**config.mk**
```make
export PLATFORM = ihp-sg13g2
export DESIGN_NAME = sb_timer
export DESIGN_NICKNAME = d
export VERILOG_FILES = /design/src/rtl/sb_timer_pkg.sv /design/src/rtl/sb_slave_if.sv /design/src/rtl/sb_timer.sv
export SDC_FILE = /design/constraint.sdc
export NUM_CORES = 1
export LEC_CHECK = 0
export ABC_CLOCK_PERIOD_IN_PS = 7620
export CAP_MARGIN = 20
export CORE_MARGIN = 24
export CORE_UTILIZATION = 30
export DETAILED_ROUTE_END_ITERATION = 10
export DONT_BUFFER_PORTS = 1
export PLACE_DENSITY = 0.52
export SLEW_MARGIN = 30
export SYNTH_ARGS = -nofsm -noshare
export SYNTH_HDL_FRONTEND = slang
export SYNTH_HIERARCHICAL = 1
export SYNTH_SLANG_ARGS = --single-unit
```
**constraint.sdc**
```tcl
create_clock -name sb_clk -period 7.62 [get_ports sb_clk]
set_input_delay 0.381 -clock sb_clk [delete_from_list [all_inputs] [get_ports sb_clk]]
set_output_delay 0.381 -clock sb_clk [all_outputs]
set_load 0.005 [all_outputs]
```
**src/rtl/sb_timer_pkg.sv**
```systemverilog
// Shared definitions for the sb_timer machine-timer slave: register indices,
// CTRL bit positions, write-response codes and a byte-lane merge helper.
package sb_timer_pkg;

   localparam logic [2:0] IDX_MTIME_LO = 3'd0;
   localparam logic [2:0] IDX_MTIME_HI = 3'd1;
   localparam logic [2:0] IDX_CMP_LO   = 3'd2;
   localparam logic [2:0] IDX_CMP_HI   = 3'd3;
   localparam logic [2:0] IDX_CTRL     = 3'd4;
   localparam logic [2:0] IDX_PRESC    = 3'd5;
   localparam logic [2:0] IDX_STATUS   = 3'd6;
   localparam logic [2:0] IDX_UNMAPPED = 3'd7;

   localparam int unsigned CTRL_EN_BIT = 0;
   localparam int unsigned CTRL_IE_BIT = 1;

   localparam logic BRESP_OK  = 1'b0;
   localparam logic BRESP_ERR = 1'b1;

   function automatic logic [31:0] apply_wstrb(input logic [31:0] old_val,
                                               input logic [31:0] new_val,
                                               input logic [3:0]  strb);
      logic [31:0] res;
      res = old_val;
      for (int b = 0; b < 4; b++) begin
         if (strb[b]) res[8*b +: 8] = new_val[8*b +: 8];
      end
      return res;
   endfunction

endpackage

```
**src/rtl/sb_slave_if.sv**
```systemverilog
// AR/R and W/B handshake registers for one sb slave port. Presents single-cycle
// read/write strobes to the register block and captures its read data.
module sb_slave_if
   import sb_timer_pkg::*;
(
   input  logic        clk,
   input  logic        rst,

   input  logic        sb_arvalid,
   output logic        sb_arready,
   input  logic [31:0] sb_araddr,
   output logic        sb_rvalid,
   input  logic        sb_rready,
   output logic [31:0] sb_rdata,

   input  logic        sb_wvalid,
   output logic        sb_wready,
   input  logic [31:0] sb_waddr,
   input  logic [31:0] sb_wdata,
   input  logic [3:0]  sb_wstrb,
   output logic        sb_bvalid,
   input  logic        sb_bready,
   output logic        sb_bresp,

   output logic        rd_en,
   output logic [2:0]  rd_idx,
   input  logic [31:0] rd_data,
   output logic        wr_en,
   output logic [2:0]  wr_idx,
   output logic [31:0] wr_data,
   output logic [3:0]  wr_strb
);

   logic        rvalid_q;
   logic [31:0] rdata_q;
   logic        bvalid_q;
   logic        bresp_q;

   // Only the word index is decoded; the rest of the address is ignored.
   logic unused_addr;
   assign unused_addr = ^{sb_araddr[31:5], sb_araddr[1:0], sb_waddr[31:5], sb_waddr[1:0]};

   assign sb_arready = !rvalid_q;
   assign sb_wready  = !bvalid_q;
   assign sb_rvalid  = rvalid_q;
   assign sb_rdata   = rdata_q;
   assign sb_bvalid  = bvalid_q;
   assign sb_bresp   = bresp_q;

   assign rd_en   = sb_arvalid && !rvalid_q;
   assign rd_idx  = sb_araddr[4:2];
   assign wr_en   = sb_wvalid && !bvalid_q;
   assign wr_idx  = sb_waddr[4:2];
   assign wr_data = sb_wdata;
   assign wr_strb = sb_wstrb;

   always_ff @(posedge clk or posedge rst) begin
      if (rst) begin
         rvalid_q <= 1'b0;
         rdata_q  <= '0;
      end else if (rd_en) begin
         rvalid_q <= 1'b1;
         rdata_q  <= rd_data;
      end else if (sb_rready) begin
         rvalid_q <= 1'b0;
      end
   end

   always_ff @(posedge clk or posedge rst) begin
      if (rst) begin
         bvalid_q <= 1'b0;
         bresp_q  <= BRESP_OK;
      end else if (wr_en) begin
         bvalid_q <= 1'b1;
         bresp_q  <= (wr_idx == IDX_UNMAPPED) ? BRESP_ERR : BRESP_OK;
      end else if (sb_bready) begin
         bvalid_q <= 1'b0;
      end
   end

endmodule

```
**src/rtl/sb_timer.sv**
```systemverilog
// Machine timer on an sb slave port: 64-bit mtime with prescaler, 64-bit
// mtimecmp, and a registered level interrupt when mtime >= mtimecmp.
module sb_timer
   import sb_timer_pkg::*;
#(
   parameter int unsigned PRESC_W = 16,
   parameter logic [63:0] CMP_RST = 64'hFFFF_FFFF_FFFF_FFFF
) (
   input  logic        sb_clk,
   input  logic        sb_rst,

   input  logic        sb_arvalid,
   output logic        sb_arready,
   input  logic [31:0] sb_araddr,
   output logic        sb_rvalid,
   input  logic        sb_rready,
   output logic [31:0] sb_rdata,

   input  logic        sb_wvalid,
   output logic        sb_wready,
   input  logic [31:0] sb_waddr,
   input  logic [31:0] sb_wdata,
   input  logic [3:0]  sb_wstrb,
   output logic        sb_bvalid,
   input  logic        sb_bready,
   output logic        sb_bresp,

   output logic        timer_intr
);

   logic        rd_en;
   logic [2:0]  rd_idx;
   logic [31:0] rd_data;
   logic        wr_en;
   logic [2:0]  wr_idx;
   logic [31:0] wr_data;
   logic [3:0]  wr_strb;

   sb_slave_if u_slave_if (
      .clk        (sb_clk),
      .rst        (sb_rst),
      .sb_arvalid (sb_arvalid),
      .sb_arready (sb_arready),
      .sb_araddr  (sb_araddr),
      .sb_rvalid  (sb_rvalid),
      .sb_rready  (sb_rready),
      .sb_rdata   (sb_rdata),
      .sb_wvalid  (sb_wvalid),
      .sb_wready  (sb_wready),
      .sb_waddr   (sb_waddr),
      .sb_wdata   (sb_wdata),
      .sb_wstrb   (sb_wstrb),
      .sb_bvalid  (sb_bvalid),
      .sb_bready  (sb_bready),
      .sb_bresp   (sb_bresp),
      .rd_en      (rd_en),
      .rd_idx     (rd_idx),
      .rd_data    (rd_data),
      .wr_en      (wr_en),
      .wr_idx     (wr_idx),
      .wr_data    (wr_data),
      .wr_strb    (wr_strb)
   );

   logic [63:0]        mtime_q, mtime_d;
   logic [63:0]        cmp_q, cmp_d;
   logic               en_q, en_d;
   logic               ie_q, ie_d;
   logic [PRESC_W-1:0] presc_q, presc_d;
   logic [PRESC_W-1:0] cnt_q, cnt_d;
   logic [31:0]        shadow_q;
   logic               intr_q;

   logic wr_mtime_lo, wr_mtime_hi, wr_cmp_lo, wr_cmp_hi, wr_ctrl, wr_presc;
   logic tick;
   logic mtime_ge;

   assign wr_mtime_lo = wr_en && (wr_idx == IDX_MTIME_LO);
   assign wr_mtime_hi = wr_en && (wr_idx == IDX_MTIME_HI);
   assign wr_cmp_lo   = wr_en && (wr_idx == IDX_CMP_LO);
   assign wr_cmp_hi   = wr_en && (wr_idx == IDX_CMP_HI);
   assign wr_ctrl     = wr_en && (wr_idx == IDX_CTRL);
   assign wr_presc    = wr_en && (wr_idx == IDX_PRESC);

   assign tick     = en_q && (cnt_q == presc_q);
   assign mtime_ge = (mtime_q >= cmp_q);

   always_comb begin
      cnt_d = cnt_q + PRESC_W'(1);
      if (wr_presc || !en_q || tick) cnt_d = '0;
   end

   // A bus write to either mtime half wins over the tick; the other half keeps
   // its pre-tick value so no carry leaks in.
   always_comb begin
      mtime_d = mtime_q + 64'(tick);
      if (wr_mtime_lo) begin
         mtime_d = {mtime_q[63:32], apply_wstrb(mtime_q[31:0], wr_data, wr_strb)};
      end else if (wr_mtime_hi) begin
         mtime_d = {apply_wstrb(mtime_q[63:32], wr_data, wr_strb), mtime_q[31:0]};
      end
   end

   always_comb begin
      cmp_d   = cmp_q;
      en_d    = en_q;
      ie_d    = ie_q;
      presc_d = presc_q;
      if (wr_cmp_lo) cmp_d[31:0]  = apply_wstrb(cmp_q[31:0], wr_data, wr_strb);
      if (wr_cmp_hi) cmp_d[63:32] = apply_wstrb(cmp_q[63:32], wr_data, wr_strb);
      if (wr_ctrl && wr_strb[0]) begin
         en_d = wr_data[CTRL_EN_BIT];
         ie_d = wr_data[CTRL_IE_BIT];
      end
      if (wr_presc) presc_d = PRESC_W'(apply_wstrb(32'(presc_q), wr_data, wr_strb));
   end

   always_comb begin
      rd_data = '0;
      case (rd_idx)
         IDX_MTIME_LO: rd_data = mtime_q[31:0];
         IDX_MTIME_HI: rd_data = shadow_q;
         IDX_CMP_LO:   rd_data = cmp_q[31:0];
         IDX_CMP_HI:   rd_data = cmp_q[63:32];
         IDX_CTRL: begin
            rd_data[CTRL_EN_BIT] = en_q;
            rd_data[CTRL_IE_BIT] = ie_q;
         end
         IDX_PRESC:    rd_data = 32'(presc_q);
         IDX_STATUS:   rd_data = {31'b0, mtime_ge};
         default:      rd_data = '0;
      endcase
   end

   always_ff @(posedge sb_clk or posedge sb_rst) begin
      if (sb_rst) begin
         mtime_q <= '0;
         cmp_q   <= CMP_RST;
         en_q    <= 1'b0;
         ie_q    <= 1'b0;
         presc_q <= '0;
         cnt_q   <= '0;
      end else begin
         mtime_q <= mtime_d;
         cmp_q   <= cmp_d;
         en_q    <= en_d;
         ie_q    <= ie_d;
         presc_q <= presc_d;
         cnt_q   <= cnt_d;
      end
   end

   // Latching HI on a LO read makes a LO-then-HI pair coherent across a carry.
   always_ff @(posedge sb_clk or posedge sb_rst) begin
      if (sb_rst) begin
         shadow_q <= '0;
      end else if (rd_en && (rd_idx == IDX_MTIME_LO)) begin
         shadow_q <= mtime_q[63:32];
      end
   end

   always_ff @(posedge sb_clk or posedge sb_rst) begin
      if (sb_rst) intr_q <= 1'b0;
      else        intr_q <= ie_q && mtime_ge;
   end

   assign timer_intr = intr_q;

endmodule

```
# After elaboration in Yosys (flattened, before gate mapping)
# Index checks and enable logic that the tools add are counted.
dict set report classes {
  eq_ne 22
  add_sub_neg 2
  bitwise_logic 1
  div_mod_pow 0
  mul 0
  mux 14
  shifts 0
  magnitude_cmp 1
  reduce_logical 39
}
# operator count
set op_table {}
lappend op_table {{$pmux W30 S5} 1}
lappend op_table {{$add A64 B1 Y64} 1}
lappend op_table {{$ge A64 B64 Y1} 1}
lappend op_table {{$mux W64} 1}
lappend op_table {{$reduce_and A2 Y1} 18}
lappend op_table {{$mux W32} 1}
lappend op_table {{$mux W8} 4}
lappend op_table {{$eq A3 B3 Y1 const B} 6}
lappend op_table {{$ne A2 B2 Y1 const B} 9}
lappend op_table {{$add A16 B1 Y16 const B} 1}
lappend op_table {{$eq A16 B16 Y1} 1}
lappend op_table {{$mux W16} 1}
lappend op_table {{$pmux W2 S7} 1}
lappend op_table {{$eq A3 B2 Y1 const B} 4}
lappend op_table {{$logic_and A1 B1 Y1} 12}
lappend op_table {{$eq A3 B1 Y1 const B} 2}
lappend op_table {{$logic_not A3 Y1} 2}
lappend op_table {{$mux W1} 5}
lappend op_table {{$reduce_bool A2 Y1} 2}
lappend op_table {{$logic_not A1 Y1} 3}
lappend op_table {{$logic_or A1 B1 Y1} 2}
lappend op_table {{$not A1 Y1} 1}
dict set report totals {
  ff_bits 230
  input_bits 106
  ramBits 0
  wordCells 106
  mem_bits_ro 0
  out_inout_bits 38
  latch_bits 0
  memories 0
}

# Logic depth before layout (Yosys ltp)
# Gate-level depths: netlist (run 1).
dict set report depth {
  ltp_word 6
  depth_mapped 13
  depth_no_buf 9
}

# Modules after synthesis
# The synthesis (run 1) kept the hierarchy.
# mod seq_area_each_um2 cells_each area_per_inst_um2 n_inst
set by_module_without_submodules {}
lappend by_module_without_submodules {sb_timer 9552.8 1374 21694.7 1}
lappend by_module_without_submodules {sb_slave_if 1714.6 124 2866.8 1}

# Worst setup path after synthesis (run 1)
# No wires, ideal clock.
dict set report synth_path {
  kind {reg-to-reg}
  from {reg mtime_q[3]}
  to {reg mtime_q[41]}
  setup_slack_ns 5.798
  setup_time_ns 0.124
  stages_incl_launch_ff 14
  synth_period_minus_slack_ns 1.822
  t_arrival_ns 1.698
  n_path_buf 5
  t_required_ns 7.496
  path_cell_list {dfrbpq_1 buf_8 and4_1 buf_8 and4_1 buf_8 nand4_1 buf_4 nor4_2 and2_1 buf_1 and3_1 mux2_1 a21oi_1}
}
dict set report synth_between {
  elab_chain_len 2
}
# item line
set synth_lines {}
lappend synth_lines {{start: declaration} sb_timer.sv:65} ;# logic [63:0] mtime_q, mtime_d;
lappend synth_lines {{start signal: assignment} sb_timer.sv:144} ;# mtime_q <= mtime_d;
lappend synth_lines {{$add A64 B1 Y64} sb_timer.sv:96} ;# mtime_d = mtime_q + 64'(tick);
lappend synth_lines {{$mux W64} sb_timer.sv:99} ;# end else if (wr_mtime_hi) begin
# No other way between the ends. The select of a mux whose other input is x is not followed.
# A chain may end at the register's enable or synchronous reset.

# Final worst setup path (run 1)
dict set report layout_path {
  from {reg mtime_q[35]}
  to {reg mtime_q[63]}
}
# The elaborated chain is that of the path after synthesis.

==> results of run 1 <==
[cells in the mapped netlist (all sizes together)]
cell / instances / area (um^2)
dfrbpq: 230 / 11300
and3: 16 / 203
nor4: 16 / 218
o21ai: 140 / 1270
and4: 13 / 189
buf: 177 / 1830
nand4: 23 / 250
and2: 36 / 327
a221oi: 37 / 537
nor3: 51 / 477
nand2: 132 / 965
nand2b: 24 / 218
or2: 27 / 245
a21oi: 58 / 526
or4: 6 / 90.7
or3: 5 / 63.5
mux2: 98 / 1790
xnor2: 37 / 537
inv: 76 / 414
a21o: 8 / 102
xor2: 26 / 377
nor2: 151 / 1100
mux4: 16 / 610
nor2b: 14 / 131
nand3b: 1 / 12.7
nand3: 30 / 272
a22oi: 50 / 542
[per-layer routing]
| layer | vias up | track usage | wire, um |
|---|---|---|---|
| Metal1 | 5208 | - | - |
| Metal2 | 5023 | 0.153 | 28600 |
| Metal3 | 224 | 0.115 | 28000 |
| Metal4 | 2 | 0.000798 | 1250 |
| Metal5 | - | 0 | 39 |
[flip-flops by register name, summed over array words and instances (netlist names)]
register and flops:
cmp_q 64, cnt_q 16, en_q 1, ie_q 1, mtime_q 64, presc_q 16, shadow_q 32, timer_intr 1
u_slave_if/sb_bresp 1, u_slave_if/sb_bvalid 1, u_slave_if/sb_rdata 32, u_slave_if/sb_rvalid 1
[stage by stage]
step,hold slack [ps],util,cell area (um^2)
2_1_floorplan,262,-,24600
3_3_place_gp,273,0.288,23300
3_5_place_dp,278,0.288,23300
4_1_cts,152,0.311,25200
5_1_grt,145,0.311,25200
6_report,193,0.311,25200
[final timing paths]
path	start	end	slack, ps	cells after the start
max	mtime_q[35]	mtime_q[63]	5080	8
min	sb_wdata[0]	cmp_q[32]	190	1
max reg2reg	mtime_q[35]	mtime_q[63]	5080	8
min reg2reg	shadow_q[30]	shadow_q[30]	280	2
max in group asynchronous	sb_rst	cmp_q[51]	5820	6
min in group asynchronous	sb_rst	u_slave_if/sb_rdata[5]	410	1
[layout make-up]
| type | instances | area (um^2) | area share |
|---|---|---|---|
| repair buffers | 82 | 595 | 0.0236 |
| flip-flops and latches | 230 | 11300 | 0.447 |
| multi-input cells | 1015 | 11000 | 0.439 |
| clock buffers | 41 | 1860 | 0.0738 |
| clock inverters | 1 | 7.26 | 0.000288 |
| inverters | 76 | 414 | 0.0164 |
[power by group]
group / internal (mW) / total (mW) / switching, mW
clock: 0.784 / 1.18 / 0.393
sequential: 2.06 / 2.32 / 0.258
combinational: 0.302 / 0.606 / 0.304
total: 3.14 / 4.10 / 0.955
[cells by family (layout without fill, tap and decap cells)]
kind of cell	Yosys count	in the layout	share of synthesized area
compound gates	293	293	0.121
xor+xnor	63	63	0.0372
buf+inv	253	200	0.0915
flops	230	230	0.459
mux	114	114	0.0975
simple gates	545	545	0.194
[cell usage in the layout, fill, tap and decap left out, drive strengths merged, types with 16 or more instances in the layout]
master and count:
mux2 98, a22oi 50, buf 123, mux4 16, nand4 23, o21ai 140
nor2 151, a21oi 58, and2 36, xor2 26, and3 16, a221oi 37
xnor2 37, inv 77, nand3 30, dfrbpq 230, nor3 51, nand2 132
nand2b 24, or2 27, nor4 16
==> impl_metrics.yaml, run 1 <==
clocking:
  cts_root_buf: "buf_16"
  postCtsHoldBufs: 0
  path_clk_slew_ps: 30
  tritoncts: "built"
  postCtsSetupBuffers: 0
  clockBufferDepth: 3
  clkSinkCount: 230
  clk_latency_ps: 260
  htree_levels: 3
  cts_buffers: 38
  cts_repair_resize_count: 0
drt:
  wl_mm: 57.9
  first_pass_iters: 5
  vias: 10500
  post_drt_wl_per_cell_um: 40.1
  drt_iter0_drc: 612
  vias_per_cell: 7.24
  ant_nets: 0
  route.detailed.drc: 0
timing:
  finalSetupViolations: 0
  maxSlewHeadroom: 0.729
  final_hold_viol_count: 0
  slew_viol_final: 0
  period_share: 0.334
  skew_ps: 7.11
  period_minus_slack_ps: 2540
  drv_fanout: 0
  rsz0062_at_grt: "false"
  max_freq_ghz: 0.393
  worst_pin_slew_ps: 678
  worst_slack_ps: 5080
  final.setup.tns_ps: 0
die:
  die_h_um: 334
  die_w_um: 334
  start_util: 0.303
  row_count: 75
  core_area_um2: 81100
  die-area_um2: 112000
  taps: 0
  io_pins: 144
yosys:
  ys_types: 39
  synth_cells: 1498
  ys_seq_area_frac: 0.459
  avgSynthCellArea_um2: 16.4
  syn-num-nets: 1604
  synth-seq-cells: 230
  syn_area_um2: 24600
  ys.warnings.count: 4
global_route:
  overflow: 0
  grt_pass1_vias: 10500
  antenna_found_initial: 0
  grt_pass1_wl_mm: 83.6
  grt_max_degree: 50
  grtUsageTotal: 0.0664
critical_path:
  path_cells: "nand4_1 -> nor4_2 -> nand4_1 -> nor4_2 -> nand4_1 -> nor2_2 -> o21ai_1 -> a221oi_1"
  critPathCaptureType: "flip-flop"
  crit_type: "reg2reg"
  crit_required_ps: 7740
  cp_common_cell: "nand4_1"
  arrival_ps: 2660
  start_kind: "flip-flop"
  cpMaxStageDelayCell: "nor4_2"
  worst-path-buf-inv: 0
  cpPeakStageDelay_ps: 430
  crit_family: "simple AND/OR/NAND/NOR gates"
  critPathMaxFanout: 7
pwr:
  ir_drop_mv: 5.04
  p_leak_nw: 3630
  p_total_mw: 4.10
  power-per-cell-area_nw_per_um2: 163
finish:
  final_nets: 1549
  syn_to_final_growth_pct: 2.56
  fill_cells: 5292
  diodes: 0
  fin_cells: 1445
  layout-drive-gt1-share: 0.0408
place:
  port_buffers: 0
  dp.cells: 1403
  gp_congestion: 0.507
  dp_hpwl_mm: 45.1
  place_ws_ps: 5120
outcome:
  status: "finished clean"
run:
  cap_violations: 0
worst_hold_path:
  hp-class: "in2reg"
(Power assumes the default switching activity.)
==> inputs of run 2 (changes only) <==
- ABC_CLOCK_PERIOD_IN_PS: 7620 -> 2250
- PLACE_DENSITY: 0.52 -> 0.54
- clock period: 7.62 -> 2.25 ns (I/O delays scaled with it)
==> run 2 against run 1 <==
  * Die area did not move
  * Cell count increased by 6.5%
  * Setup slack got worse by 4900 ps
  * Combinational power increased to 3.7 times the previous value
  * Core utilization up 1.3 points
  * Maximum frequency is 25% higher
  * Cell area up 4.2%
  * Sequential share of layout area down 1.8 points
  * Non-clock buffer count increased by 94
  * Via count grew 4.2%
  * Critical path type unchanged
  * Clock-buffer cell count stayed put
  * Sequential cell count is the same
==> impl_metrics.yaml, run 2 (same netlist as run 1, synthesis figures left out) <==
timing:
  period_minus_slack_ps: 2030
  maxSlewHeadroom: 0.735
  final_hold_viol_count: 0
  finalSetupViolations: 0
  period_share: 0.904
  slew_viol_final: 0
  whs_ps: 27.9
  rsz0062_at_grt: "false"
  skew_ps: 8.21
  max_freq_ghz: 0.492
  drv_fanout: 0
  worst_pin_slew_ps: 665
  worst_slack_ps: 216
  final.setup.tns_ps: 0
finish:
  fin_cells: 1539
  stdcell_area_um2: 26200
  layout-drive-gt1-share: 0.0435
  final_nets: 1643
  syn_to_final_growth_pct: 6.85
  layout_commonest_cell: "dfrbpq_1"
  diodes: 0
  reg_top3: "cmp_q x64, mtime_q x64"
  final_cell_mix: "230 x dfrbpq_1, 150 x nor2_1, 140 x o21ai_1, 131 x buf_1, 130 x nand2_1"
  fill_cells: 5228
  final_util: 0.324
place:
  port_buffers: 0
  gp_congestion: 0.509
  place_ws_ps: 226
  postPlaceCellArea_um2: 23800
  dp.cells: 1459
  dp_hpwl_mm: 45.5
pwr:
  p_leak_nw: 3580
  ir_drop_mv: 6.55
  p_total_mw: 14.0
  power-per-cell-area_nw_per_um2: 532
global_route:
  grt_pass1_vias: 11100
  grt_max_degree: 50
  grt_pass1_wl_mm: 86.5
  overflow: 0
  antenna_found_initial: 0
  grtUsageTotal: 0.0677
clocking:
  tritoncts: "built"
  cts_buffers: 38
  clockBufferDepth: 3
  cts_root_buf: "buf_16"
  clkSinkCount: 230
  path_clk_slew_ps: 20
  htree_levels: 3
  cts_repair_resize_count: 0
  clk_latency_ps: 260
worst_hold_path:
  hold_start: "sb_araddr[4]"
  hold_depth: 2
  min_to: "u_slave_if/sb_rdata[20]"
  hp-class: "in2reg"
die:
  start_util: 0.303
  die-area_um2: 112000
  die_w_um: 334
  row_count: 75
  core_area_um2: 81100
  die_h_um: 334
  taps: 0
  io_pins: 144
critical_path:
  reg2reg_slack_ps: 220
  arrival_ps: 2150
  crit_required_ps: 2370
  r2r_cells: 10
  start_kind: "flip-flop"
  critPathMaxFanout: 8
  crit_type: "reg2reg"
  timing.rr.end: "mtime_q[47]"
  r2r-start: "mtime_q[1]"
  critPathCaptureType: "flip-flop"
outcome:
  status: "finished clean"
drt:
  post_drt_wl_per_cell_um: 37.7
  wl_metal2_mm: 27.9
  wl_mm: 58.0
  vias_per_cell: 7.08
  wl_metal3_mm: 28.3
  vias: 10900
  metal4_length_mm: 1.77
  drt_iter0_drc: 578
  first_pass_iters: 5
  route.detailed.drc: 0
  ant_nets: 0
run:
  cap_violations: 0
[run 2: changes by cell type in the layout (fill, tap and decap cells not counted), sizes merged]
cell,change
buf,+56
dlygate4sd3,+38
[run 2: final cells by class]
type	count	area (um^2)	share of cell area
clock buffer	41	1860	0.0709
sequential	230	11300	0.429
inverter	76	415	0.0158
multi-input combinational	1015	11000	0.421
timing repair buffer	176	1650	0.0627
clock inverter	1	7.26	0.000277
[run 2: how the worst max path moves through the flow]
stage / startpoint / end / slack (ps)
floorplan: sb_rst / cmp_q[0] / 250
global route: mtime_q[28] / mtime_q[52] / 20
CTS: mtime_q[33] / mtime_q[63] / 190
detailed placement: mtime_q[33] / mtime_q[47] / 230
global placement: mtime_q[33] / mtime_q[60] / 240
finish: mtime_q[1] / mtime_q[47] / 220
[run 2: metal layers]
layer	share of wire	track usage
Metal4	0.030	0.000608
Metal2	0.48	0.156
Metal3	0.49	0.118
Metal5	0.0010	0
[run 2: what timing repair did]
item                                    CTS  global route
setup buffers                             0             0
hold buffers                             36             2
endpoints found under the setup margin    0             1
hold endpoints to repair                138             4
[run 2: worst max-delay path, cell delays in order, from the launching register on]
cell and delay, ps:
dfrbpq_1 260, and4_1 230, and4_1 270, nand4_1 130, buf_1 160, nor4_2 230, buf_1 180, and2_1 150
and3_1 170, nor3_1 50, a221oi_1 80
[run 2: where the power goes]
| part | switching (mW) | internal, mW |
|---|---|---|
| Sequential | 0.815 | 6.97 |
| Combinational | 1.14 | 1.09 |
| Clock | 1.30 | 2.65 |
| Total | 3.26 | 10.7 |
==> inputs of run 3 (changes only) <==
- BUFFER_PORTS_ARGS: default -> -buffer_cell sg13g2_buf_2
- DONT_BUFFER_PORTS: 1 -> default
- PLACE_DENSITY: 0.54 -> 0.56
==> run 3 against run 2 <==
  * Wire length rose by 0.64%
  * Global-route usage barely moved
  * First-iteration DRC count rose by 26%
  * Non-clock buffer count rose by 78
  * Highest routed layer unchanged
==> impl_metrics.yaml, run 3 (same netlist as run 1, synthesis figures left out) <==
outcome:
  status: "finished clean"
global_route:
  grtUsageTotal: 0.0673
  grt_pass1_vias: 11300
  overflow: 0
  grt_max_degree: 9
  antenna_found_initial: 0
  grt_pass1_wl_mm: 86.3
critical_path:
  critPathMaxFanout: 5
  worst-path-buf-inv: 1
  crit_start: "mtime_q[28]"
  critPathCaptureType: "flip-flop"
  cpMaxStageDelayCell: "nor3_1"
  arrival_ps: 2210
  r2r_cells: 8
  critPathCapture: "mtime_q[52]"
  crit_family: "simple AND/OR/NAND/NOR gates"
  reg2reg_slack_ps: 170
  start_kind: "flip-flop"
  crit_required_ps: 2380
  cpPeakStageDelay_ps: 320
  path_cells: "nand3_1 -> buf_1 -> nor3_1 -> nand3_1 -> nor4_2 -> and4_1 -> a221oi_1 -> nor3_1"
  cp_num_cells: 8
  r2r-start: "mtime_q[28]"
  timing.rr.end: "mtime_q[52]"
  crit_type: "reg2reg"
drt:
  post_drt_wl_per_cell_um: 36.1
  vias: 11300
  metal4_length_mm: 2.03
  drt_iter0_drc: 727
  wl_metal2_mm: 28.3
  first_pass_iters: 5
  wl_mm: 58.4
  wl_metal3_mm: 27.9
  ant_nets: 0
  vias_per_cell: 6.98
  route.detailed.drc: 0
die:
  start_util: 0.303
  taps: 0
  row_count: 75
  die_h_um: 334
  core_area_um2: 81100
  io_pins: 144
  die-area_um2: 112000
  die_w_um: 334
clocking:
  htree_levels: 3
  cts_root_buf: "buf_16"
  clk_latency_ps: 270
  tritoncts: "built"
  clockBufferDepth: 3
  cts_repair_resize_count: 0
  path_clk_slew_ps: 20
  postCtsSetupBuffers: 0
  cts_buffers: 38
  clkSinkCount: 230
pwr:
  p_total_mw: 14.2
  p_leak_nw: 3550
  power-per-cell-area_nw_per_um2: 530
  ir_drop_mv: 11.7
finish:
  final_cell_mix: "230 x dfrbpq_1, 150 x nor2_1, 145 x buf_1, 140 x o21ai_1, 130 x nand2_1"
  layout-drive-gt1-share: 0.0989
  reg_top3: "cmp_q x64, mtime_q x64"
  diodes: 0
  final_nets: 1721
  final_util: 0.330
  syn_to_final_growth_pct: 8.83
  layout_commonest_cell: "dfrbpq_1"
timing:
  max_freq_ghz: 0.481
  drv_fanout: 0
  skew_ps: 7.79
  maxSlewHeadroom: 0.823
  final_hold_viol_count: 0
  worst_pin_slew_ps: 444
  finalSetupViolations: 0
  period_share: 0.925
  final.setup.tns_ps: 0
  slew_viol_final: 0
  rsz0062_at_grt: "false"
  period_minus_slack_ps: 2080
run:
  cap_violations: 0
place:
  dp_hpwl_mm: 46.7
  gp_congestion: 0.516
  port_buffers: 85
worst_hold_path:
  hp-class: "in2reg"
==> run 3: cell types whose count changed in the layout (fill, tap and decap cells not counted) <==
cell,previous run,this run
buf_2,5,97
dlygate4sd3_1,38,9
buf_8,0,1
buf_1,131,145
==> run 3: final cells by class <==
type	count	area [um^2]
clock buffers	41	1860
repair buffers	254	2130
flip-flops and latches	230	11300
inverters	76	415
fillers	5207	54400
clock inverters	1	7.26
multi-input cells	1015	11000
==> run 3: timing repair <==
item	4_1_cts	5_1_grt
hold buffers	6	3
endpoints found under the hold margin	9	4
endpoints found under the setup margin	0	0
==> run 3: layer usage <==
metal   up-vias  GRT usage  share of wire
Metal5        -          0         0.0012
Metal4        8    0.00137          0.035
Metal3      326      0.115           0.48
Metal2     5391      0.157           0.49
Metal1     5561          -              -
==> run 3: stage by stage <==
step	hold slack (ps)	area (um^2)	setup slack [ps]	cells
final	30.8	26700	169	1617
after detailed placement	257	24700	230	1566
after global routing	2.29	26700	40.7	1617
after floorplan	189	24600	250	1498
after global placement	253	24700	242	1566
after CTS	2.05	26700	221	1614
==> run 3: power by group <==
group          switching, mW  internal [mW]  total, mW
clock                   1.32           2.65       3.97
combinational           1.28           1.19       2.47
sequential             0.754           6.96       7.72
==> run 3: how the worst min path moves through the flow <==
stage,from,endpoint,slack (ps),cells past startpoint
floorplan,sb_rready,u_slave_if/sb_rvalid,190,1
global route,sb_wdata[31],cmp_q[31],2,2
detailed placement,sb_rready,u_slave_if/sb_rvalid,260,2
CTS,sb_wdata[29],cmp_q[29],2,2
global placement,sb_bready,u_slave_if/sb_bvalid,250,2
finish,sb_wdata[6],cmp_q[38],30,2
